This run uses the ASAP7 PDK with modified .lib files. The gates' delay, capacitance and power values were changed, so the results differ from those of the original ASAP7. The other PDK files (.lef, .gds, wire RC) are unchanged.

## src/rtl/display_pkg.sv

```systemverilog
// display_pkg: shared types, segment constants and the hex segment table for the display driver
package display_pkg;
  typedef enum logic [1:0] {HEX = 2'd0, UDEC = 2'd1, SDEC = 2'd2} mode_t;
  typedef enum logic [1:0] {IDLE, CONV, DONE} state_t;
  localparam logic [6:0] SEG_BLANK = 7'b1111111;
  localparam logic [6:0] SEG_MINUS = 7'b0111111;
  localparam logic [6:0] SEG_ZERO = 7'b1000000;
  localparam logic [6:0] SEG_TAB [16] = '{
    7'b1000000, 7'b1111001, 7'b0100100, 7'b0110000,
    7'b0011001, 7'b0010010, 7'b0000010, 7'b1111000,
    7'b0000000, 7'b0010000, 7'b0001000, 7'b0000011,
    7'b0100111, 7'b0100001, 7'b0000110, 7'b0001110
  };
  function automatic logic [6:0] hex_to_seg(input logic [3:0] n);
    return SEG_TAB[n];
  endfunction
endpackage

```

## src/rtl/display_dec_seg7_decode.sv

```systemverilog
// seg7_decode: one hex nibble to active-low gfedcba segments
module seg7_decode
  import display_pkg::*;
(
  input  logic [3:0] i_nib,
  output logic [6:0] o_seg
);
  assign o_seg = hex_to_seg(i_nib);
endmodule

```

## src/rtl/display_dec.sv

```systemverilog
// display_dec: bus-captured hex/decimal 7-segment driver with serial double-dabble conversion
module display_dec #(
  parameter int DATA_W = 8,
  parameter int DIGITS = 4
) (
  input  logic              CLK,
  input  logic              RST,
  input  logic              outputEN,
  input  logic [DATA_W-1:0] data,
  input  logic [1:0]        mode,
  input  logic              blank_lz,
  output logic              busy,
  output logic [6:0]        disp [DIGITS]
);
  import display_pkg::*;
  localparam int NIB = (DATA_W + 3) / 4;
  localparam int NP = DIGITS > NIB ? DIGITS : NIB;
  localparam int BW = 4 * DIGITS;
  localparam int CW = $clog2(DATA_W);
  state_t r_state, w_next;
  mode_t r_mode, w_mode;
  logic r_blz, r_neg, r_ovf, r_pv, r_pblz, w_use_p, w_cap, w_blz, w_ovf;
  logic [1:0] r_pmode, w_mraw;
  logic [DATA_W-1:0] r_mag, r_pdata, w_data, w_mag;
  logic [BW-1:0] r_bcd, w_adj;
  logic [CW-1:0] r_cnt;
  logic [4*NP-1:0] w_pad;
  logic [DIGITS:0] w_zf;
  logic [3:0] w_nib [DIGITS];
  logic [6:0] w_fmt [DIGITS];
  logic [6:0] r_disp [DIGITS];
  // in DONE a live write beats the pending one; either way it is captured like an IDLE write
  always_comb begin
    w_use_p = r_state == DONE && !outputEN;
    w_cap = (r_state == IDLE && outputEN) || (r_state == DONE && (outputEN || r_pv));
    w_data = w_use_p ? r_pdata : data;
    w_mraw = w_use_p ? r_pmode : mode;
    w_blz = w_use_p ? r_pblz : blank_lz;
    w_mode = w_mraw == 2'b01 ? UDEC : w_mraw == 2'b10 ? SDEC : HEX;
    w_mag = (w_mode == SDEC && w_data[DATA_W-1]) ? DATA_W'(-{1'b1, w_data}) : w_data;
    w_next = w_cap ? (w_mode == HEX ? DONE : CONV) :
             r_state == DONE ? IDLE :
             (r_state == CONV && r_cnt == CW'(DATA_W - 1)) ? DONE : r_state;
  end
  always_comb begin
    w_adj = r_bcd;
    w_pad = '0;
    w_pad[DATA_W-1:0] = r_mag;
    w_nib = '{default: 4'd0};
    w_ovf = r_ovf;
    w_zf = '1;
    for (int k = 0; k < DIGITS; k++) begin
      w_adj[4*k+:4] = r_bcd[4*k+:4] >= 4'd5 ? r_bcd[4*k+:4] + 4'd3 : r_bcd[4*k+:4];
      w_nib[k] = r_mode == HEX ? w_pad[4*k+:4] : r_bcd[4*k+:4];
    end
    for (int k = DIGITS; k < NP; k++) w_ovf = w_ovf || (r_mode == HEX && w_pad[4*k+:4] != 4'd0);
    w_ovf = w_ovf || (r_neg && w_nib[DIGITS-1] != 4'd0);
    for (int k = DIGITS - 1; k >= 0; k--) w_zf[k] = w_zf[k+1] && w_nib[k] == 4'd0;
  end
  for (genvar g = 0; g < DIGITS; g++) begin : g_dig
    logic [6:0] w_seg;
    logic w_lz, w_first;
    seg7_decode u_seg (.i_nib(w_nib[g]), .o_seg(w_seg));
    if (g == 0) begin : g_lo
      assign w_lz = 1'b0;
      assign w_first = 1'b0;
    end else begin : g_hi
      assign w_lz = w_zf[g];
      assign w_first = w_zf[g] && !w_zf[g-1];
    end
    assign w_fmt[g] = (w_ovf || (r_neg && (r_blz ? w_first : g == DIGITS - 1))) ? SEG_MINUS :
                      (r_blz && w_lz) ? SEG_BLANK : w_seg;
  end
  always_ff @(posedge CLK) r_state <= RST ? IDLE : w_next;
  always_ff @(posedge CLK) begin
    if (RST) begin
      r_pv <= 1'b0;
      r_ovf <= 1'b0;
      r_neg <= 1'b0;
      for (int k = 0; k < DIGITS; k++) r_disp[k] <= SEG_ZERO;
    end else begin
      if (r_state == CONV && outputEN) begin
        r_pv <= 1'b1;
        r_pdata <= data;
        r_pmode <= mode;
        r_pblz <= blank_lz;
      end else if (r_state == DONE) begin
        r_pv <= 1'b0;
      end
      if (w_cap) begin
        r_mode <= w_mode;
        r_blz <= w_blz;
        r_mag <= w_mag;
        r_neg <= w_mode == SDEC && w_data[DATA_W-1];
        r_ovf <= 1'b0;
        r_bcd <= '0;
        r_cnt <= '0;
      end else if (r_state == CONV) begin
        r_bcd <= {w_adj[BW-2:0], r_mag[DATA_W-1]};
        r_mag <= r_mag << 1;
        r_ovf <= r_ovf || w_adj[BW-1];
        r_cnt <= r_cnt + CW'(1);
      end
      if (r_state == DONE) r_disp <= w_fmt;
    end
  end
  assign busy = r_state != IDLE;
  assign disp = r_disp;
endmodule

```

## config.mk

```make
export PLATFORM = asap7
export DESIGN_NAME = display_dec
export DESIGN_NICKNAME = d
export VERILOG_FILES = /design/src/rtl/display_pkg.sv /design/src/rtl/display_dec_seg7_decode.sv /design/src/rtl/display_dec.sv
export SDC_FILE = /design/constraint.sdc
export NUM_CORES = 1
export LEC_CHECK = 0
export ABC_AREA = 1
export BUFFER_PORTS_ARGS = -buffer_cell BUFx2_ASAP7_75t_R
export CAP_MARGIN = 20
export CORE_AREA = 1 1 9.3 15.7
export CORNER = TC
export CTS_BUF_LIST = BUFx16f_ASAP7_75t_R
export CTS_CLUSTER_DIAMETER = 8
export DETAILED_ROUTE_END_ITERATION = 16
export DIE_AREA = 0 0 10.3 16.7
export GPL_TIMING_DRIVEN = 0
export PLACE_DENSITY = 0.77
export SLEW_MARGIN = 30
export SYNTH_ARGS = -nofsm -noshare
export SYNTH_HDL_FRONTEND = slang
export SYNTH_SLANG_ARGS = --single-unit
export TC_NLDM_LIB_FILES = /design/modified/asap7sc7p5t_AO_RVT_TT_nldm_211120.lib /design/modified/asap7sc7p5t_INVBUF_RVT_TT_nldm_220122.lib /design/modified/asap7sc7p5t_OA_RVT_TT_nldm_211120.lib /design/modified/asap7sc7p5t_SIMPLE_RVT_TT_nldm_211120.lib /design/modified/asap7sc7p5t_SEQ_RVT_TT_nldm_220123.lib
```

## constraint.sdc

```tcl
# times in ps, capacitances in fF
create_clock -name CLK -period 270 [get_ports CLK]
set_input_delay 27 -clock CLK [delete_from_list [all_inputs] [get_ports CLK]]
set_output_delay 27 -clock CLK [all_outputs]
set_load 5 [all_outputs]
```

## asap7_excerpts/config.mk

```make
# Excerpt of asap7/config.mk
# A value set with ?= is a default, which the design's own settings replace.
export DONT_USE_CELLS          = *x1p*_ASAP7* *xp*_ASAP7*
export DONT_USE_CELLS          += SDF* ICG*
export IO_PLACER_H             ?= M4
export IO_PLACER_V             ?= M5
export PLACE_DENSITY ?= 0.60
export MIN_ROUTING_LAYER       ?= M2
export MIN_CLK_ROUTING_LAYER   ?= M4
export MAX_ROUTING_LAYER       ?= M7
```

## asap7_excerpts/tech.lef

```lef
# Excerpt of asap7/lef/asap7_tech_1x_201209.lef
LAYER M1
  TYPE ROUTING ;
  DIRECTION VERTICAL ;
  PITCH 0.036 ;
  WIDTH 0.018 ;
END M1
LAYER M2
  TYPE ROUTING ;
  DIRECTION HORIZONTAL ;
  WIDTH 0.018 ;
  PITCH 0.045 0.036 ;
END M2
LAYER M3
  TYPE ROUTING ;
  DIRECTION VERTICAL ;
  PITCH 0.036 ;
  WIDTH 0.018 ;
END M3
LAYER M4
  TYPE ROUTING ;
  DIRECTION HORIZONTAL ;
  PITCH 0.048 ;
  WIDTH 0.024 ;
END M4
LAYER M5
  TYPE ROUTING ;
  DIRECTION VERTICAL ;
  PITCH 0.048 ;
  WIDTH 0.024 ;
END M5
LAYER M6
  TYPE ROUTING ;
  DIRECTION HORIZONTAL ;
  PITCH 0.064 ;
  WIDTH 0.032 ;
END M6
LAYER M7
  TYPE ROUTING ;
  DIRECTION VERTICAL ;
  PITCH 0.064 ;
  WIDTH 0.032 ;
  TYPE ROUTING ;
  DIRECTION VERTICAL ;
END M7
# Excerpt of asap7/lef/asap7sc7p5t_28_R_1x_220121a.lef
SITE asap7sc7p5t
  CLASS CORE ;
  SIZE 0.054 BY 0.270 ;
END asap7sc7p5t
```

## asap7_excerpts/setRC.tcl

```tcl
# Excerpt of asap7/setRC.tcl
# Resistance in kohm and capacitance in fF, per um of wire. Final timing uses extracted values instead.
set_layer_rc -layer M2 -resistance 4.62311E-02 -capacitance 1.84542E-01
set_layer_rc -layer M3 -resistance 3.63251E-02 -capacitance 1.53955E-01
set_layer_rc -layer M4 -resistance 2.03083E-02 -capacitance 1.89434E-01
set_layer_rc -layer M5 -resistance 1.93005E-02 -capacitance 1.71593E-01
set_layer_rc -layer M6 -resistance 1.18619E-02 -capacitance 1.76146E-01
set_layer_rc -layer M7 -resistance 1.25311E-02 -capacitance 1.47030E-01
set_wire_rc -signal -resistance 3.23151E-02 -capacitance 1.73323E-01
set_wire_rc -clock -resistance 5.13971E-02 -capacitance 1.44549E-01
```

## asap7_excerpts/modified/cells.lib

```liberty
/* modified .lib: these are not the original PDK's values */
/* An excerpt, not the whole library; the values are the modified ones that the flow read. Cells:
   for some kinds of gate, the type with the most instances after synthesis (run 1). It also covers
   part of the worst setup path after synthesis (run 1). Delay tables are given for some arcs of
   that path, cut to the rows and columns near its slews and loads. Further tables are examples,
   with their first few index points only. Units and nominal conditions, the same in each file, are
   given once. Everything else is left out. */
/* /design/modified/asap7sc7p5t_AO_RVT_TT_nldm_211120.lib (modified) */
library (asap7sc7p5t_AO_RVT_TT_nldm_211120) {
  delay_model : table_lookup;
  capacitive_load_unit (1,ff);
  leakage_power_unit : "1pW";
  time_unit : "1ps";
  voltage_unit : "1V";
  nom_voltage : 0.7;
  lu_table_template (delay_template_7x7_x1) {
    variable_1 : input_net_transition;
    variable_2 : total_output_net_capacitance;
  }
  power_lut_template (power_template_7x7_x1) {
    variable_1 : input_transition_time;
    variable_2 : total_output_net_capacitance;
  }
  cell (AO21x1_ASAP7_75t_R) {
    area : 0.08748;
    leakage_power () {
      value : 123.76;
    }
    pin (Y) {
      direction : output;
      function : "(A1 * A2) + (B)";
      internal_power () {
        related_pin : "B";
        when : "(!A1 * !A2)";
        rise_power (power_template_7x7_x1) {
          index_1 ("5, 10, 20");
          index_2 ("0.72, 1.44");
          values ( \
            "0.0919755, 0.0956647", \
            "0.0881899, 0.0916707", \
            "0.0844808, 0.0874143" \
          );
        }
      }
    }
    pin (A1) {
      direction : input;
      capacitance : 0.517103;
    }
    pin (A2) {
      direction : input;
      capacitance : 0.530119;
    }
    pin (B) {
      direction : input;
      capacitance : 0.530785;
    }
  }
  cell (AOI21x1_ASAP7_75t_R) {
    area : 0.11664;
    pin (Y) {
      direction : output;
      function : "(!A1 * !B) + (!A2 * !B)";
      timing () {
        related_pin : "A2";
        timing_sense : negative_unate;
        timing_type : combinational;
        cell_rise (delay_template_7x7_x1) {
          index_1 ("10, 20, 40");
          index_2 ("0.72, 1.44, 2.88");
          values ( \
            "9.76475, 12.1705, 16.8812", \
            "11.8577, 14.4225, 19.1664", \
            "14.8482, 17.9391, 23.3846" \
          );
        }
      }
    }
    pin (A1) {
      direction : input;
      capacitance : 1.03464;
    }
    pin (A2) {
      direction : input;
      capacitance : 0.895859;
    }
    pin (B) {
      direction : input;
      capacitance : 1.05496;
    }
  }
}
/* /design/modified/asap7sc7p5t_INVBUF_RVT_TT_nldm_220122.lib (modified) */
library (asap7sc7p5t_INVBUF_RVT_TT_nldm_211120) {
  lu_table_template (delay_template_7x7_x1) {
    variable_1 : input_net_transition;
    variable_2 : total_output_net_capacitance;
  }
  cell (BUFx2_ASAP7_75t_R) {
    area : 0.0729;
    leakage_power () {
      value : 83.2199;
    }
    pin (Y) {
      direction : output;
      function : "A";
      timing () {
        related_pin : "A";
        timing_sense : positive_unate;
        timing_type : combinational;
        cell_rise (delay_template_7x7_x1) {
          index_1 ("5, 10, 20");
          index_2 ("1.44, 2.88");
          values ( \
            "16.7963, 20.0848", \
            "18.5594, 21.7788", \
            "21.7635, 25.0047" \
          );
        }
      }
    }
    pin (A) {
      direction : input;
      capacitance : 0.571679;
    }
  }
  cell (INVx1_ASAP7_75t_R) {
    area : 0.04374;
    leakage_power () {
      value : 26.6026;
    }
    pin (Y) {
      direction : output;
      function : "!A";
      timing () {
        related_pin : "A";
        timing_sense : negative_unate;
        timing_type : combinational;
        cell_fall (delay_template_7x7_x1) {
          index_1 ("20, 40");
          index_2 ("0.72, 1.44, 2.88");
          values ( \
            "8.59018, 11.3682, 15.6414", \
            "11.2786, 15.1492, 20.8957" \
          );
        }
      }
    }
    pin (A) {
      direction : input;
      capacitance : 0.619928;
    }
  }
}
/* /design/modified/asap7sc7p5t_OA_RVT_TT_nldm_211120.lib (modified) */
library (asap7sc7p5t_OA_RVT_TT_nldm_211120) {
  lu_table_template (delay_template_7x7_x1) {
    variable_1 : input_net_transition;
    variable_2 : total_output_net_capacitance;
  }
  power_lut_template (power_template_7x7_x1) {
    variable_1 : input_transition_time;
    variable_2 : total_output_net_capacitance;
  }
  cell (OA21x2_ASAP7_75t_R) {
    area : 0.10206;
    leakage_power () {
      value : 135.145;
    }
    pin (Y) {
      direction : output;
      function : "(A1 * B) + (A2 * B)";
      internal_power () {
        related_pin : "B";
        when : "(!A1 * A2)";
        rise_power (power_template_7x7_x1) {
          index_1 ("5, 10, 20");
          index_2 ("1.44, 2.88");
          values ( \
            "0.113277, 0.118751", \
            "0.110862, 0.116171", \
            "0.108133, 0.110591" \
          );
        }
      }
    }
    pin (A1) {
      direction : input;
      capacitance : 0.671168;
    }
    pin (A2) {
      direction : input;
      capacitance : 0.707718;
    }
    pin (B) {
      direction : input;
      capacitance : 0.692911;
    }
  }
  cell (OAI21x1_ASAP7_75t_R) {
    area : 0.11664;
    pin (Y) {
      direction : output;
      function : "(!A1 * !A2) + (!B)";
      timing () {
        related_pin : "A2";
        timing_sense : negative_unate;
        timing_type : combinational;
        cell_rise (delay_template_7x7_x1) {
          index_1 ("5, 10");
          index_2 ("5.76, 11.52");
          values ( \
            "18.8696, 32.9144", \
            "19.7615, 33.8032" \
          );
        }
      }
    }
    pin (A1) {
      direction : input;
      capacitance : 1.346;
    }
    pin (A2) {
      direction : input;
      capacitance : 1.15252;
    }
    pin (B) {
      direction : input;
      capacitance : 1.51333;
    }
  }
}
/* /design/modified/asap7sc7p5t_SIMPLE_RVT_TT_nldm_211120.lib (modified) */
library (asap7sc7p5t_SIMPLE_RVT_TT_nldm_211120) {
  lu_table_template (delay_template_7x7_x1) {
    variable_1 : input_net_transition;
    variable_2 : total_output_net_capacitance;
  }
  cell (AND2x2_ASAP7_75t_R) {
    area : 0.08748;
    pin (Y) {
      direction : output;
      function : "(A * B)";
      timing () {
        related_pin : "B";
        timing_sense : positive_unate;
        timing_type : combinational;
        cell_fall (delay_template_7x7_x1) {
          index_1 ("20, 40");
          index_2 ("2.88, 5.76, 11.52");
          values ( \
            "21.9711, 26.2188, 33.9492", \
            "27.225, 31.4596, 39.2515" \
          );
        }
      }
    }
    pin (A) {
      direction : input;
      capacitance : 0.531659;
    }
    pin (B) {
      direction : input;
      capacitance : 0.578954;
    }
  }
  cell (AND3x1_ASAP7_75t_R) {
    area : 0.08748;
    leakage_power () {
      value : 61.4636;
    }
    pin (Y) {
      direction : output;
      function : "(A * B * C)";
    }
    pin (A) {
      direction : input;
      capacitance : 0.648731;
    }
    pin (B) {
      direction : input;
      capacitance : 0.608317;
    }
    pin (C) {
      direction : input;
      capacitance : 0.607519;
    }
  }
  cell (NAND2x1_ASAP7_75t_R) {
    area : 0.08748;
    leakage_power () {
      value : 62.0401;
    }
    pin (Y) {
      direction : output;
      function : "(!A) + (!B)";
    }
    pin (A) {
      direction : input;
      capacitance : 1.16842;
    }
    pin (B) {
      direction : input;
      capacitance : 1.16859;
    }
  }
  cell (NAND2x2_ASAP7_75t_R) {
    area : 0.1458;
    pin (Y) {
      direction : output;
      function : "(!A) + (!B)";
      timing () {
        related_pin : "B";
        timing_sense : negative_unate;
        timing_type : combinational;
        cell_fall (delay_template_7x7_x1) {
          index_1 ("40, 80, 160");
          index_2 ("5.76, 11.52");
          values ( \
            "24.2715, 34.2448", \
            "31.336, 45.0558", \
            "40.2536, 58.8905" \
          );
        }
      }
    }
    pin (A) {
      direction : input;
      capacitance : 2.26802;
    }
    pin (B) {
      direction : input;
      capacitance : 2.40663;
    }
  }
  cell (NOR2x1_ASAP7_75t_R) {
    area : 0.08748;
    leakage_power () {
      value : 87.8072;
    }
    pin (Y) {
      direction : output;
      function : "(!A * !B)";
      timing () {
        related_pin : "A";
        timing_sense : negative_unate;
        timing_type : combinational;
        cell_fall (delay_template_7x7_x1) {
          index_1 ("20, 40, 80");
          index_2 ("0.72, 1.44, 2.88");
          values ( \
            "16.12, 19.3836, 25.1307", \
            "21.3689, 25.9481, 33.1167", \
            "28.894, 34.702, 44.6021" \
          );
        }
      }
    }
    pin (A) {
      direction : input;
      capacitance : 1.1816;
    }
    pin (B) {
      direction : input;
      capacitance : 1.20027;
    }
  }
  cell (OR3x1_ASAP7_75t_R) {
    area : 0.08748;
    leakage_power () {
      value : 70.1384;
    }
    pin (Y) {
      direction : output;
      function : "(A) + (B) + (C)";
      timing () {
        related_pin : "A";
        timing_sense : positive_unate;
        timing_type : combinational;
        cell_rise (delay_template_7x7_x1) {
          index_1 ("5, 10");
          index_2 ("0.72, 1.44, 2.88");
          values ( \
            "12.2403, 15.0558, 20.4062", \
            "13.782, 16.5921, 21.951" \
          );
        }
      }
    }
    pin (A) {
      direction : input;
      capacitance : 0.810367;
    }
    pin (B) {
      direction : input;
      capacitance : 0.757695;
    }
    pin (C) {
      direction : input;
      capacitance : 0.758087;
    }
  }
  cell (XOR2x2_ASAP7_75t_R) {
    area : 0.16038;
    leakage_power () {
      value : 172.292;
    }
    pin (Y) {
      direction : output;
      function : "(A * !B) + (!A * B)";
      timing () {
        related_pin : "A";
        timing_sense : positive_unate;
        timing_type : combinational;
        when : "!B";
        cell_rise (delay_template_7x7_x1) {
          index_1 ("5, 10");
          index_2 ("1.44, 2.88, 5.76");
          values ( \
            "27.3248, 31.959, 39.9012", \
            "28.7558, 33.3868, 41.3288" \
          );
        }
      }
    }
    pin (A) {
      direction : input;
      capacitance : 0.90242;
    }
    pin (B) {
      direction : input;
      capacitance : 0.95259;
    }
  }
}
/* /design/modified/asap7sc7p5t_SEQ_RVT_TT_nldm_220123.lib (modified) */
library (asap7sc7p5t_SEQ_RVT_TT_nldm_220123) {
  lu_table_template (delay_template_7x7) {
    variable_1 : input_net_transition;
    variable_2 : total_output_net_capacitance;
  }
  power_lut_template (passive_power_template_7x1) {
    variable_1 : input_transition_time;
  }
  cell (DFFHQNx1_ASAP7_75t_R) {
    area : 0.2916;
    leakage_power () {
      value : 236.629;
    }
    pin (QN) {
      direction : output;
      function : "IQN";
      timing () {
        related_pin : "CLK";
        timing_sense : non_unate;
        timing_type : rising_edge;
        cell_rise (delay_template_7x7) {
          index_1 ("5, 10, 20");
          index_2 ("2.88, 5.76, 11.52");
          values ( \
            "45.9651, 56.2119, 74.4106", \
            "47.2994, 57.5449, 75.7437", \
            "49.8087, 60.055, 78.2536" \
          );
        }
      }
    }
    pin (CLK) {
      direction : input;
      capacitance : 0.669378;
      internal_power () {
        when : "(!D * !QN)";
        fall_power (passive_power_template_7x1) {
          index_1 ("5, 10, 20");
          values ( \
            "0.539407, 0.536181, 0.530636" \
          );
        }
      }
    }
    pin (D) {
      direction : input;
      capacitance : 0.787939;
    }
    ff (IQN,IQNN) {
      clocked_on : "CLK";
      next_state : "!D";
    }
  }
}
```

Results with the modified .lib:
### Word level (Yosys, flattened, before mapping)

Memory sizes are Yosys's and may differ from the RTL's.
Index checks and enable logic that the tools add are counted.

| cells by class | value |
|---|---|
| add/subtract/negate cells | 6 |
| magnitude comparators | 8 |
| equality and inequality tests | 6 |
| mux-type cells | 42 |
| bitwise gates (word level) | 5 |
| reductions and logical operators | 46 |

Operator list:

| operator | count |
|---|---|
| 7-bit 2-to-1 mux | 15 |
| 4-bit 2-to-1 mux | 8 |
| 8-bit 2-to-1 mux | 4 |
| 5-bit greater-or-equal comparator (second input constant) | 4 |
| 4-bit inverter with 5-bit output | 4 |
| 1-bit logical AND | 19 |
| 4-bit by 2-bit adder with 4-bit output (second input constant) | 4 |
| 4-bit by 3-bit greater-or-equal comparator with 1-bit output (second input constant) | 4 |
| 4-bit zero test | 4 |
| 16-bit 2-to-1 mux | 1 |
| 2-bit 2-to-1 mux | 7 |
| 8-bit negator | 1 |
| 1-bit logical OR | 7 |
| 2-bit equality test (second input constant) | 3 |
| 2-bit zero test | 3 |
| 1-bit 2-to-1 mux | 6 |
| 2-bit AND reduction | 3 |
| 2-bit nonzero test | 3 |
| 2-bit by 1-bit equality test with 1-bit output (second input constant) | 2 |
| 1-bit zero test | 4 |
| 4-bit nonzero test | 1 |
| 3-bit by 1-bit adder with 3-bit output (second input constant) | 1 |
| 3-bit equality test (second input constant) | 1 |
| 3-bit 2-to-1 mux | 1 |
| other kinds (3) | 3 |

| word-level totals | value |
|---|---|
| register bits after elaboration | 74 |
| ROM bits | 448 |
| input bits | 14 |
| output and inout port bits | 29 |
| word-level logic and storage cells | 133 |
| memories | 4 |

Memory list:

| memory | depth | width | rd ports | clocked after Yosys merged registers in | wr ports | line | source |
|---|---|---|---|---|---|---|---|
| (no name shown) | 16 | 7 | 1 | 0 | 0 | display_pkg.sv:15 | `return SEG_TAB[n];` |
| (no name shown) | 16 | 7 | 1 | 0 | 0 | display_pkg.sv:15 |  |
| (no name shown) | 16 | 7 | 1 | 0 | 0 | display_pkg.sv:15 |  |
| (no name shown) | 16 | 7 | 1 | 0 | 0 | display_pkg.sv:15 |  |

### Depth between registers and ports, before layout

Gate-level depths: netlist (run 1).

| depth | value |
|---|---|
| word-level depth | 12 |
| depth in mapped cells | 12 |
| depth with buffers taken out | 10 |

### By module

Synthesis (run 1) repeated with hierarchy kept, for this count alone.

| unflattened totals | value |
|---|---|
| cell total of the unflattened synthesis | 644 |
| area, all modules | 74.066 µm² |

By module, submodules not included:

| module | times used | cells an instance | area each (µm²) | sequential area each (µm²) |
|---|---|---|---|---|
| display_dec | 1 | 528 | 62.257 | 21.578 |
| seg7_decode (g_dig[0].u_seg ...) | 3 | 29 | 2.960 | 0.000 |
| seg7_decode (g_dig[3].u_seg) | 1 | 29 | 2.931 | 0.000 |

### Least setup slack after synthesis (run 1)

Ideal clock, no wire load.

| timing | value |
|---|---|
| path kind | flip-flop to flip-flop |
| start point | register r_mode[1] |
| end point | register r_disp (netlist bit disp[5]) |
| library setup time | 15.9 ps |
| arrival | 226.4 ps |
| required time | 254.1 ps |
| path slack | 27.8 ps |
| stages on the path, launching flop included | 10 |
| path buffers | 0 |
| clock period less this slack | 242.2 ps |
| cells stage by stage | DFFHQNx1 -> NAND2x2 -> AND2x2 -> INVx2 -> AND3x1 -> INVx1 -> OA21x2 -> OAI21x1 -> NOR2x1 -> AOI21x1 |

| between the ends | value |
|---|---|
| word-level cells in the longest chain between the ends | 10 |
| elaborated cells between the ends (all ways) | 21 |
| classes of those cells | 7 x mux; 1 x bitwise; 12 x reduce/logical; 1 x memory |

RTL lines:

| what | line | source |
|---|---|---|
| start, declared | display_dec.sv:21 | `mode_t r_mode, w_mode;` |
| start signal, assigned | display_dec.sv:91 | `r_mode <= w_mode;` |
| 2-bit zero test (*) | display_dec.sv:54 | `w_nib[k] = r_mode == HEX ? w_pad[4*k+:4] : r_bcd[4*k+:4];` |
| branches (longest 8 deep; another with memory 16 x 7 bit) | -- |  |
| 7-bit 2-to-1 mux (*) | display_dec.sv:71 | `assign w_fmt[g] = (w_ovf \|\| (r_neg && (r_blz ? w_first : g == DIGITS - 1))) ? SEG_MINUS :` |
| end signal, assigned | display_dec.sv:104 | `if (r_state == DONE) r_disp <= w_fmt;` |
| end, declared | display_dec.sv:31 | `logic [6:0] r_disp [DIGITS];` |

Every way passes the cells marked *. The select of a mux whose other input is x is not followed.
A chain may end at the register's enable or synchronous reset.

### Worst setup path after layout (run 1)

| timing | value |
|---|---|
| start point | register r_mode[1] |
| end point | register r_disp (netlist bit disp[21]) |

| between the ends | value |
|---|---|
| word-level cells in the longest chain between the ends | 7 |
| elaborated cells between the ends (all ways) | 11 |
| classes of those cells | 5 x mux; 1 x bitwise; 4 x reduce/logical; 1 x memory |

RTL lines:

| what | line |
|---|---|
| 2-bit zero test (*) | display_dec.sv:54 |
| 4-bit 2-to-1 mux | display_dec.sv:54 |
| 4-bit inverter with 5-bit output (not written as such) | display_pkg.sv:15 |
| memory 16 x 7 bit | -- |
| 7-bit 2-to-1 mux (not written as such) (2 in series) | display_pkg.sv:15 |
| 7-bit 2-to-1 mux (*) | display_dec.sv:71 |

Every way passes the cells marked *; elsewhere a longest branch is shown, timed or not. The select of a mux whose other input is x is not followed.

### Cells and area after synthesis (run 1), for the excerpt's cell types

Cells by type:

| cell type | count | total area (µm²) |
|---|---|---|
| INVx1 | 95 | 4.155 |
| AO21x1 | 87 | 7.611 |
| DFFHQNx1 | 74 | 21.578 |
| OA21x2 | 57 | 5.817 |
| AND3x1 | 41 | 3.587 |
| OAI21x1 | 40 | 4.666 |
| NAND2x1 | 37 | 3.237 |
| AOI21x1 | 35 | 4.082 |
| AND2x2 | 27 | 2.362 |
| BUFx2 | 22 | 1.604 |
| NOR2x1 | 15 | 1.312 |
| OR3x1 | 7 | 0.612 |
| XOR2x2 | 4 | 0.642 |
| NAND2x2 | 1 | 0.146 |
| other types (18) | 80 | 8.748 |
| total | 622 | 70.159 |

### Cell delays on the worst setup path before layout (run 1)

Ideal clock, no wire load.

| launch | value |
|---|---|
| path kind | flip-flop to flip-flop |
| launch clock arrival | 0.0 ps |

Arcs:

| cell type | timing arc | edges | input transition (ps) | load capacitance (fF) | arc delay (ps) | output arrival (ps) |
|---|---|---|---|---|---|---|
| DFFHQNx1 | CLK -> QN | rise -> rise | 0.0 | 5.99 | 55.6 | 55.6 |
| NAND2x2 | B -> Y | rise -> fall | 48.2 | 6.79 | 27.6 | 83.2 |
| AND2x2 | B -> Y | fall -> fall | 34.1 | 4.07 | 27.4 | 110.7 |
| INVx2 | A -> Y | fall -> rise | 15.1 | 3.32 | 11.8 | 122.5 |
| AND3x1 | C -> Y | rise -> rise | 15.1 | 2.51 | 27.0 | 149.5 |
| INVx1 | A -> Y | rise -> fall | 22.2 | 0.67 | 8.7 | 158.2 |
| OA21x2 | A1 -> Y | fall -> fall | 9.0 | 1.15 | 15.2 | 173.4 |
| OAI21x1 | A2 -> Y | fall -> rise | 6.5 | 5.79 | 19.2 | 192.6 |
| NOR2x1 | A -> Y | rise -> fall | 36.4 | 0.90 | 21.5 | 214.1 |
| AOI21x1 | A2 -> Y | fall -> rise | 21.2 | 0.79 | 12.3 | 226.4 |

| at the end point | value |
|---|---|
| arrival | 226.4 ps |
| required time | 254.1 ps |
| path slack | 27.8 ps |

Results with the modified .lib:
==> results of run 1 <==
==> metrics by stage <==
step / power [mW] / cell area (sq um) / instances / utilization [%] / setup WS [ps]
2_1_floorplan: 0.9022 / 70.16 / 622 / - / 27.77
3_5_place_dp: 0.9700 / 76.37 / 772 / 63.40 / 6.429
6_report: 1.301 / 81.24 / 796 / 67.44 / 12.41
4_1_cts: 1.301 / 81.04 / 794 / 67.27 / 1.114
5_1_grt: 1.344 / 81.24 / 796 / 67.44 / 2.927
3_3_place_gp: 0.9616 / 76.37 / 772 / 63.40 / 10.14
==> worst paths after layout <==
check | end | slack, ps | depth (start not counted)
setup / recovery | disp[21] | 12 | 8
hold / removal | r_pdata[5] | 11 | 3
setup reg to reg | disp[21] | 12 | 8
hold reg to reg | r_mag[6] | 43 | 1
==> power by group through the flow <==
stage / registers [mW] / clock network, mW / logic [mW]
after floorplan: 0.460 / 0 / 0.442
after global placement: 0.465 / 0 / 0.497
after detailed placement: 0.467 / 0 / 0.503
after CTS: 0.459 / 0.336 / 0.506
after global routing: 0.462 / 0.347 / 0.535
final: 0.458 / 0.334 / 0.509
==> synthesized netlist by cell type (all sizes together) (2+ instances only) <==
master and n:
DFFHQN 74, OAI22 5, AO21 89, OA211 5
AO32 22, NOR2 15, OR2 3, AND4 5
XOR2 4, AO22 2, AOI21 35, BUF 43
AND3 42, OAI21 40, NAND2 38, AND2 29
INV 103, OA21 57, OR3 7
==> state kept, by name, indices dropped and copies added (netlist names), 2 cells and up <==
name / count
r_pdata: 8
r_bcd: 16
disp: 28
r_cnt: 3
r_pmode: 2
r_state: 2
r_mode: 2
r_mag: 8
==> kinds of logic (layout without fill, tap and decap cells) <==
group,after synthesis,count (layout),share of synthesized area (%)
compound gates,257,257,38.34
xor+xnor,5,5,1.143
buf+inv,146,212,11.82
flops,74,74,30.76
simple gates,140,140,17.93
==> per-layer routing <==
metal / track usage (%) / up-vias / share of wire [%]
M1: - / 2221 / -
M2: 17.49 / 2856 / 31
M3: 25.32 / 198 / 59
M4: 2.422 / 42 / 5.4
M5: 3.793 / 0 / 4.0
M6: 0 / 0 / 0
M7: 0 / - / 0
==> cell type report <==
type / instances / area (sq um)
fill: 687 / 39.22
inverter: 103 / 4.680
clock inverter: 5 / 0.6998
clock buffer: 11 / 3.528
buffer: 43 / 3.630
sequential: 74 / 21.59
multi-input combinational: 402 / 40.28
timing repair buffer: 50 / 3.674
tap: 108 / 3.149
==> critical path: stages, from the launching register on <==
cell and delay [ps]:
DFFHQNx1 59, NAND2x2 32, BUFx3 28, AO21x1 33, INVx1 27, AO21x1 28, AO21x1 20, OA21x2 11
OA21x2 14
==> repair_timing <==
item	in CTS	in global routing
gates resized for setup	0	2
endpoints found under the setup margin	0	8
hold buffers	6	0
hold endpoints to repair	6	0
setup buffers	0	2
==> metrics.yaml, run 1 <==
run_status:
  status: "completed"
sta:
  worst_slew_pin_slew_ps: 101.4
  finClkSkew_ps: 5.216
  period_needed_ps: 257.6
  grt_setup_unrepaired: "false"
  max_freq_mhz: 3882
  fin_crit_sh_pct: 95.41
  hold_viol_final: 0
  slew_headroom_pct: 68.32
  hold-worst-slack_ps: 10.56
  setup_tns_ps: 0
  maxSlewViolCount: 0
  finalSetupViolCount: 0
routing:
  drt_wl_total_mm: 1.401
  routed_via_density: 6.680
  wl_m4_um: 75
  drtIter0Drc: 58
  wire_per_inst_um: 1.760
  first_pass_iters: 4
  ant_nets: 0
  m3_length_um: 828
  vias: 5317
  m2_length_um: 440
  drc_errors: 0
power_and_ir_drop:
  ir_worst_vdd_mv: 5.122
  p_seq_share_pct: 35.2
  pwr-share-clk_pct: 25.7
  power.internal_mw: 0.7352
  p_comb_share_pct: 39.1
  switching_share_pct: 43.48
  switchingPower_mw: 0.5658
  leakagePower_nw: 61.24
  cellPowerDensity_nw_per_um2: 16020
grt:
  grt_pass1_wl_mm: 2.344
  grt_overflow: 0
  grt_max_degree: 14
  grt_pass1_vias: 5263
  grt_usage_pct: 10.26
clocking:
  cts_buffer_depth: 2
  cts_tree: "done"
  cts.sinks: 74
  clock_tree.root_cell: "BUFx16f"
  htreeDepth: 3
  worst_skew_pair.late_latency_ps: 49
  clkTransAtPathRegs_ps: 14
  cts_inserted_buffers: 9
yosys:
  async_flop_share_pct: 0
  ys_seq_area_share_pct: 30.76
  ys_ff_latch: 74
  synth_top_area_share_pct: 30.76
  syn-cell-area_sq_um: 70.16
  synth_ff_type: "DFFHQNx1"
  synth.distinct_cells: 32
  yosys.area.top_type: "DFFHQNx1"
  syn-num-nets: 636
  yosysWarnings: 1
  syn_area_per_cell_sq_um: 0.1128
  synthTopCellsByArea: "DFFHQNx1 31%, AO21x1 11%, OA21x2 8.3%, OAI21x1 6.7%, INVx1 5.9%"
  synthCells: 622
place:
  dp_hpwl_mm: 1.130
  portBuffers: 42
  gp_congestion: 0.5987
worst_setup_path:
  r2r-start: "r_mode[1]"
  startpoint_type: "flop"
  cp-end-kind: "flop"
  cp_max_fo: 7
  required_ps: 315
  worstSetupPathType: "flop to flop"
  crit_arrival_ps: 302
  cp-startpoint: "r_mode[1]"
final_layout:
  most-common-layout-cells: "96 x INVx1, 87 x AO21x1, 73 x DFFHQNx1"
  syn2layout_area_growth_pct: 15.79
  diodes: 0
  drive_gt1_share_pct: 31.98
  fin_nets: 697
  final_common_cell: "INVx1"
run:
  drv_cap: 0
floorplanning:
  ios: 43
  die_w_um: 10.30
  start_util_pct: 58.24
  core_area_sq_um: 120.5
  die-area_sq_um: 172.0
  rows: 54
  die_h_um: 16.70
worst_hold_path:
  holdCritStartpoint: "data[5]"
  worst_hold_path_type: "primary input to flop"
Note: power is estimated with default switching activity, not from simulation.
==> inputs of run 2 (changes only) <==
--- a/config.mk
+++ b/config.mk
@@ -8,14 +8,14 @@
 export ABC_AREA = 1
 export BUFFER_PORTS_ARGS = -buffer_cell BUFx2_ASAP7_75t_R
 export CAP_MARGIN = 20
-export CORE_AREA = 1 1 9.3 15.7
+export CORE_AREA = 1 1 13.2 11
 export CORNER = TC
 export CTS_BUF_LIST = BUFx16f_ASAP7_75t_R
 export CTS_CLUSTER_DIAMETER = 8
 export DETAILED_ROUTE_END_ITERATION = 16
-export DIE_AREA = 0 0 10.3 16.7
+export DIE_AREA = 0 0 14.2 12
 export GPL_TIMING_DRIVEN = 0
-export PLACE_DENSITY = 0.77
+export PLACE_DENSITY = 0.78
 export SLEW_MARGIN = 30
 export SYNTH_ARGS = -nofsm -noshare
 export SYNTH_HDL_FRONTEND = slang
Results with the modified .lib:
==> run 2 against run 1 <==
Net effect:
- combinational power is essentially flat
- non-clock buffer count grew 2
- setup slack lost 0.39 ps
- flip-flop and latch count is the same
- register-to-register slack is essentially flat
- cell area shrank 2.3%
- sequential power is essentially flat
- worst hold slack lost 0.078 ps
- clock-buffer cell count shrank 2
- core utilization shrank 0.21 points
- die area shrank 0.94%
- first-iteration DRC count grew 91%
==> metrics.yaml, run 2 (synthesized netlist as in run 1, its figures left out) <==
run:
  drv_cap: 0  # unchanged
clocking:
  cts_buffer_depth: 2  # unchanged
  cts_tree: "done"
  clkTransAtPathRegs_ps: 13  # about the same
  cts_resized: 0  # unchanged
  worst_skew_pair.late_latency_ps: 50  # about the same
  cts_inserted_buffers: 9  # unchanged
  htreeDepth: 3  # unchanged
  clock_tree.root_cell: "BUFx16f"
  cts.sinks: 74  # unchanged
sta:
  grt_setup_unrepaired: "false"
  max_freq_mhz: 3876  # -0.15%
  setup_tns_ps: 0  # unchanged
  period_needed_ps: 258.0  # +0.3950 ps
  worst_slack_ps: 12.01  # -0.3950 ps
  fin_crit_sh_pct: 95.55  # +0.15 points
  finClkSkew_ps: 4.651  # -0.5653 ps
  worst_slew_pin_slew_ps: 103.2  # +1.809 ps
  finalSetupViolCount: 0  # unchanged
  maxSlewViolCount: 0  # unchanged
  hold_viol_final: 0  # unchanged
  slew_headroom_pct: 67.76  # -0.57 points
grt:
  grt_pass1_wl_mm: 2.293  # -2.2%
  grt_overflow: 0  # unchanged
  grt_pass1_vias: 4935  # -6.2%
  grt_usage_pct: 10.17  # -0.096 points
  grt_max_degree: 12  # -2
floorplanning:
  rows: 36  # -33%
  die_h_um: 12  # -28%
  start_util_pct: 59.41  # +1.2 points
  die-area_sq_um: 170.4  # -0.94%
  die_w_um: 14.20  # +38%
  core_area_sq_um: 118.1  # -2.0%
  ios: 43  # unchanged
final_layout:
  most-common-layout-cells: "97 x INVx1, 87 x AO21x1, 74 x DFFHQNx1"
  fin_nets: 699  # +0.29%
  final_common_cell: "INVx1"
  diodes: 0  # unchanged
  largest_reg_flops: 28  # unchanged
  instances_no_fill: 762  # -4.3%
  syn2layout_area_growth_pct: 13.18
  drive_gt1_share_pct: 31.88  # -0.093 points
place:
  place_inst: 736  # -4.7%
  portBuffers: 42  # unchanged
  dp_hpwl_mm: 1.056  # -6.5%
  gp_congestion: 0.5495  # -8.2%
  place_ws_ps: 8.513  # +2.083 ps
worst_setup_path:
  cp_max_fo: 10  # +3
  crit_chain: "NAND2x2, BUFx3, AOI21x1, NOR2x1, AND2x2, INVx1, OAI21x1, OA21x2"
  startpoint_type: "flop"
  worstSetupPathType: "flop to flop"
  crit_arrival_ps: 296  # -6 ps
  cp-end-kind: "flop"
  max_stage_delay_ps: 59  # about the same
  crit_family: "simple AND/OR/NAND/NOR gates"
  path_buf_inv: 2  # unchanged
  required_ps: 308  # -7 ps
  crit_path_top_delay_cell: "DFFHQNx1"
routing:
  first_pass_iters: 4  # unchanged
  ant_nets: 0  # unchanged
  wire_per_inst_um: 1.798  # +2.2%
  drtIter0Drc: 111  # +91%
  drt_wl_total_mm: 1.370  # -2.2%
  drc_errors: 0  # unchanged
  vias: 5445  # +2.4%
  routed_via_density: 7.146  # +7.0%
power_and_ir_drop:
  ir_worst_vdd_mv: 5.195  # +1.4%
  cellPowerDensity_nw_per_um2: 15820  # -1.2%
  leakagePower_nw: 60.53  # -1.2%
run_status:
  status: "completed"
worst_hold_path:
  worst_hold_path_type: "primary input to flop"
[run 2: changes by cell type in the layout (fill, tap and decap cells not counted), sizes merged]
cell     delta
INV         +3
CKINVDC     -1
[run 2: area by class of cell]
cell class	instances	area [sq um]
Buffer	43	3.616
Clock buffer	9	2.887
Clock inverter	7	0.4082
Fill cell	650	38.70
Inverter	103	4.680
Multi-Input combinational cell	402	40.28
Sequential cell	74	21.58
Tap cell	72	2.100
Timing Repair Buffer	52	3.849
[run 2: path summary, 6_finish.rpt]
path / from / endpoint / slack [ps] / cells after the start
max: r_mode[0] / disp[18] / 12 / 8
max reg2reg: r_mode[0] / disp[18] / 12 / 8
min reg2reg: r_mag[6] / r_mag[6] / 45 / 1
min: data[4] / r_pdata[4] / 10 / 3
[run 2: tightest hold or removal path: stages]
cell    delay, ps
BUFx2          16
AND3x1         12
AO21x1         15
[run 2: layer usage]
metal  vias up  wire (um)  track usage, %
M1        2225          -               -
M2        2892        541           24.23
M3         301        668           20.06
M4          27        143           3.837
M5           0         16           1.509
M6           0          0               0
M7           -          0               0
[run 2: repair_timing]
action                                 in CTS  in global routing
hold buffers                                6                  0
endpoints found under the hold margin       6                  0
setup buffers                               0                  4
setup endpoints to repair                   0                  7
[run 2: power breakdown]
group          internal (mW)  switching (mW)
clock network          0.118           0.170
logic                  0.181           0.328
registers              0.411          0.0487
total                  0.709           0.547
[run 2: metrics by stage]
| stage | utilization [%] | power, mW | cell area (sq um) | hold slack [ps] |
|---|---|---|---|---|
| 6_report | 67.23 | 1.256 | 79.40 | 10.49 |
| 5_1_grt | 67.23 | 1.300 | 79.40 | 9.101 |
| 4_1_cts | 66.94 | 1.254 | 79.05 | 10.81 |
| 3_5_place_dp | 63.78 | 0.9679 | 75.32 | 44.31 |
| 3_3_place_gp | 63.78 | 0.9599 | 75.32 | 44.42 |
| 2_1_floorplan | - | 0.9022 | 70.16 | 32.54 |
==> inputs of run 3 (changes only) <==
--- a/config.mk
+++ b/config.mk
@@ -16,6 +16,7 @@
 export DIE_AREA = 0 0 14.2 12
 export GPL_TIMING_DRIVEN = 0
 export PLACE_DENSITY = 0.78
+export SETUP_SLACK_MARGIN = 15.0
 export SLEW_MARGIN = 30
 export SYNTH_ARGS = -nofsm -noshare
 export SYNTH_HDL_FRONTEND = slang
Results with the modified .lib:
==> run 3 against run 2 <==
Net effect:
- cell area grew 0.70%
- critical path depth grew 1
- register-to-register slack better by 9.9 ps
- worst hold slack improved by 0.26 ps
- fmax rose by 4.0%
- sequential share of layout area is 0.15 points lower
- first-iteration DRC count increased by 50%
- power is 0.48% higher
- flip-flop and latch count is the same
- core utilization grew 0.47 points
- cell count grew 0.39%
- routed wire length increased by 0.22%
- highest routed layer unchanged
==> metrics.yaml, run 3 (synthesized netlist as in run 1, its figures left out) <==
clocking:
  worst_skew_pair.late_latency_ps: 50  # about the same
  htreeDepth: 3  # unchanged
  cts_tree: "done"
  clock_tree.root_cell: "BUFx16f"
  cts_buffer_depth: 2  # unchanged
  cts_inserted_buffers: 9  # unchanged
  cts.sinks: 74  # unchanged
  clkTransAtPathRegs_ps: 13  # about the same
run:
  drv_cap: 0  # unchanged
final_layout:
  utilization_pct: 67.70  # +0.47 points
  diodes: 0  # unchanged
  fin_nets: 702  # +0.43%
  syn2layout_area_growth_pct: 13.96
  most-common-layout-cells: "96 x INVx1, 87 x AO21x1, 72 x DFFHQNx1"
  final_common_cell: "INVx1"
  largest_reg_flops: 28  # unchanged
  drive_gt1_share_pct: 32.90  # +1.0 points
place:
  gp_congestion: 0.5495  # unchanged
  dp_hpwl_mm: 1.056  # unchanged
  portBuffers: 42  # unchanged
routing:
  drc_errors: 0  # unchanged
  wire_per_inst_um: 1.795  # -0.17%
  drt_wl_total_mm: 1.373  # +0.22%
  vias: 5428  # -0.31%
  drtIter0Drc: 166  # +50%
  ant_nets: 0  # unchanged
  first_pass_iters: 4  # unchanged
  routed_via_density: 7.095  # -0.70%
grt:
  grt_max_degree: 12  # unchanged
  grt_pass1_vias: 4960  # +0.51%
  grt_usage_pct: 10.18  # about the same
  grt_overflow: 0  # unchanged
  grt_pass1_wl_mm: 2.294  # about the same
floorplanning:
  die_w_um: 14.20  # unchanged
  die_h_um: 12  # unchanged
  start_util_pct: 59.41  # unchanged
  rows: 36  # unchanged
  core_area_sq_um: 118.1  # unchanged
  die-area_sq_um: 170.4  # unchanged
  ios: 43  # unchanged
worst_setup_path:
  required_ps: 316  # +8 ps
  startpoint_type: "flop"
  crit_arrival_ps: 294  # -2 ps
  worstSetupPathType: "flop to flop"
  cp-end-kind: "flop"
  cp_max_fo: 10  # unchanged
sta:
  finalSetupViolCount: 0  # unchanged
  grt_setup_unrepaired: "true"
  slew_headroom_pct: 68.05  # +0.29 points
  maxSlewViolCount: 0  # unchanged
  period_needed_ps: 248.1  # -9.931 ps
  finClkSkew_ps: 4.531  # -0.1195 ps
  fin_crit_sh_pct: 91.87  # -3.7 points
  hold_viol_final: 0  # unchanged
  setup_tns_ps: 0  # unchanged
  max_freq_mhz: 4031  # +4.0%
  worst_slew_pin_slew_ps: 102.2  # -0.9393 ps
  hold-worst-slack_ps: 10.75  # +0.2646 ps
power_and_ir_drop:
  cellPowerDensity_nw_per_um2: 15780  # -0.22%
  ir_worst_vdd_mv: 5.318  # +2.4%
  leakagePower_nw: 61.20  # +1.1%
  finalPower_mw: 1.262  # +0.48%
run_status:
  status: "completed"
worst_hold_path:
  worst_hold_path_type: "primary input to flop"
## run 3: changes by cell type in the layout (fill, tap and decap cells not counted), moves of 2 or more
cell / previous run / this run
BUFx2: 70 / 68
DFFHQNx2: 0 / 2
DFFHQNx1: 74 / 72
BUFx3: 22 / 25
## run 3: area by class of cell
cell class / instances / area, sq um
clock buffer: 9 / 2.887
sequential: 74 / 21.61
multi-input combinational: 402 / 40.40
buffer: 43 / 3.732
inverter: 103 / 4.709
fill: 652 / 38.14
clock inverter: 7 / 0.4082
timing repair buffer: 55 / 4.112
tap: 72 / 2.100
## run 3: metrics by stage
step | setup WS (ps) | std cells | area (sq um)
after floorplan | 27.77 | 622 | 70.16
after global placement | 9.914 | 736 | 75.32
after detailed placement | 8.513 | 736 | 75.32
after CTS | 15.43 | 762 | 79.40
after global routing | 11.23 | 765 | 79.96
final | 21.94 | 765 | 79.96
## run 3: layer usage
| metal | vias to the layer above | global-route usage, % | wire length [um] |
|---|---|---|---|
| M1 | 2231 | - | - |
| M5 | 0 | 1.557 | 15 |
| M6 | 0 | 0 | 0 |
| M7 | - | 0 | 0 |
| M4 | 26 | 3.837 | 138 |
| M2 | 2884 | 24.14 | 548 |
| M3 | 287 | 20.13 | 670 |
## run 3: final timing paths
check | from | to | slack (ps) | cells past startpoint
setup / recovery | r_state[0] | r_state[0] | 22 | 9
hold / removal | data[4] | r_pdata[4] | 11 | 3
setup reg to reg | r_state[0] | r_state[0] | 22 | 9
hold reg to reg | r_mag[6] | r_mag[6] | 45 | 1
## run 3: timing repair
action / in CTS / in global routing
resized for setup: 0 / 10
hold buffers: 6 / 0
pin swaps: 1 / 3
setup buffers: 4 / 3
endpoints found under the setup margin: 11 / 46
hold endpoints to repair: 6 / 0
## run 3: report_power, final
| group | leakage (nW) | switching [mW] | internal (mW) | total (mW) |
|---|---|---|---|---|
| combinational | 41.0 | 0.331 | 0.183 | 0.514 |
| clock | 2.99 | 0.172 | 0.118 | 0.290 |
| sequential | 17.2 | 0.0473 | 0.411 | 0.459 |
| total | 61.2 | 0.550 | 0.712 | 1.26 |
## run 3: worst max-delay path, cell delays in order, from the launching register on
cell and delay, ps:
DFFHQNx1 46, BUFx6f 27, NAND3x1 55, OAI21x1 18, AND2x2 25, INVx2 10, AND2x2 17, INVx1 6
AO32x1 24, BUFx3 17
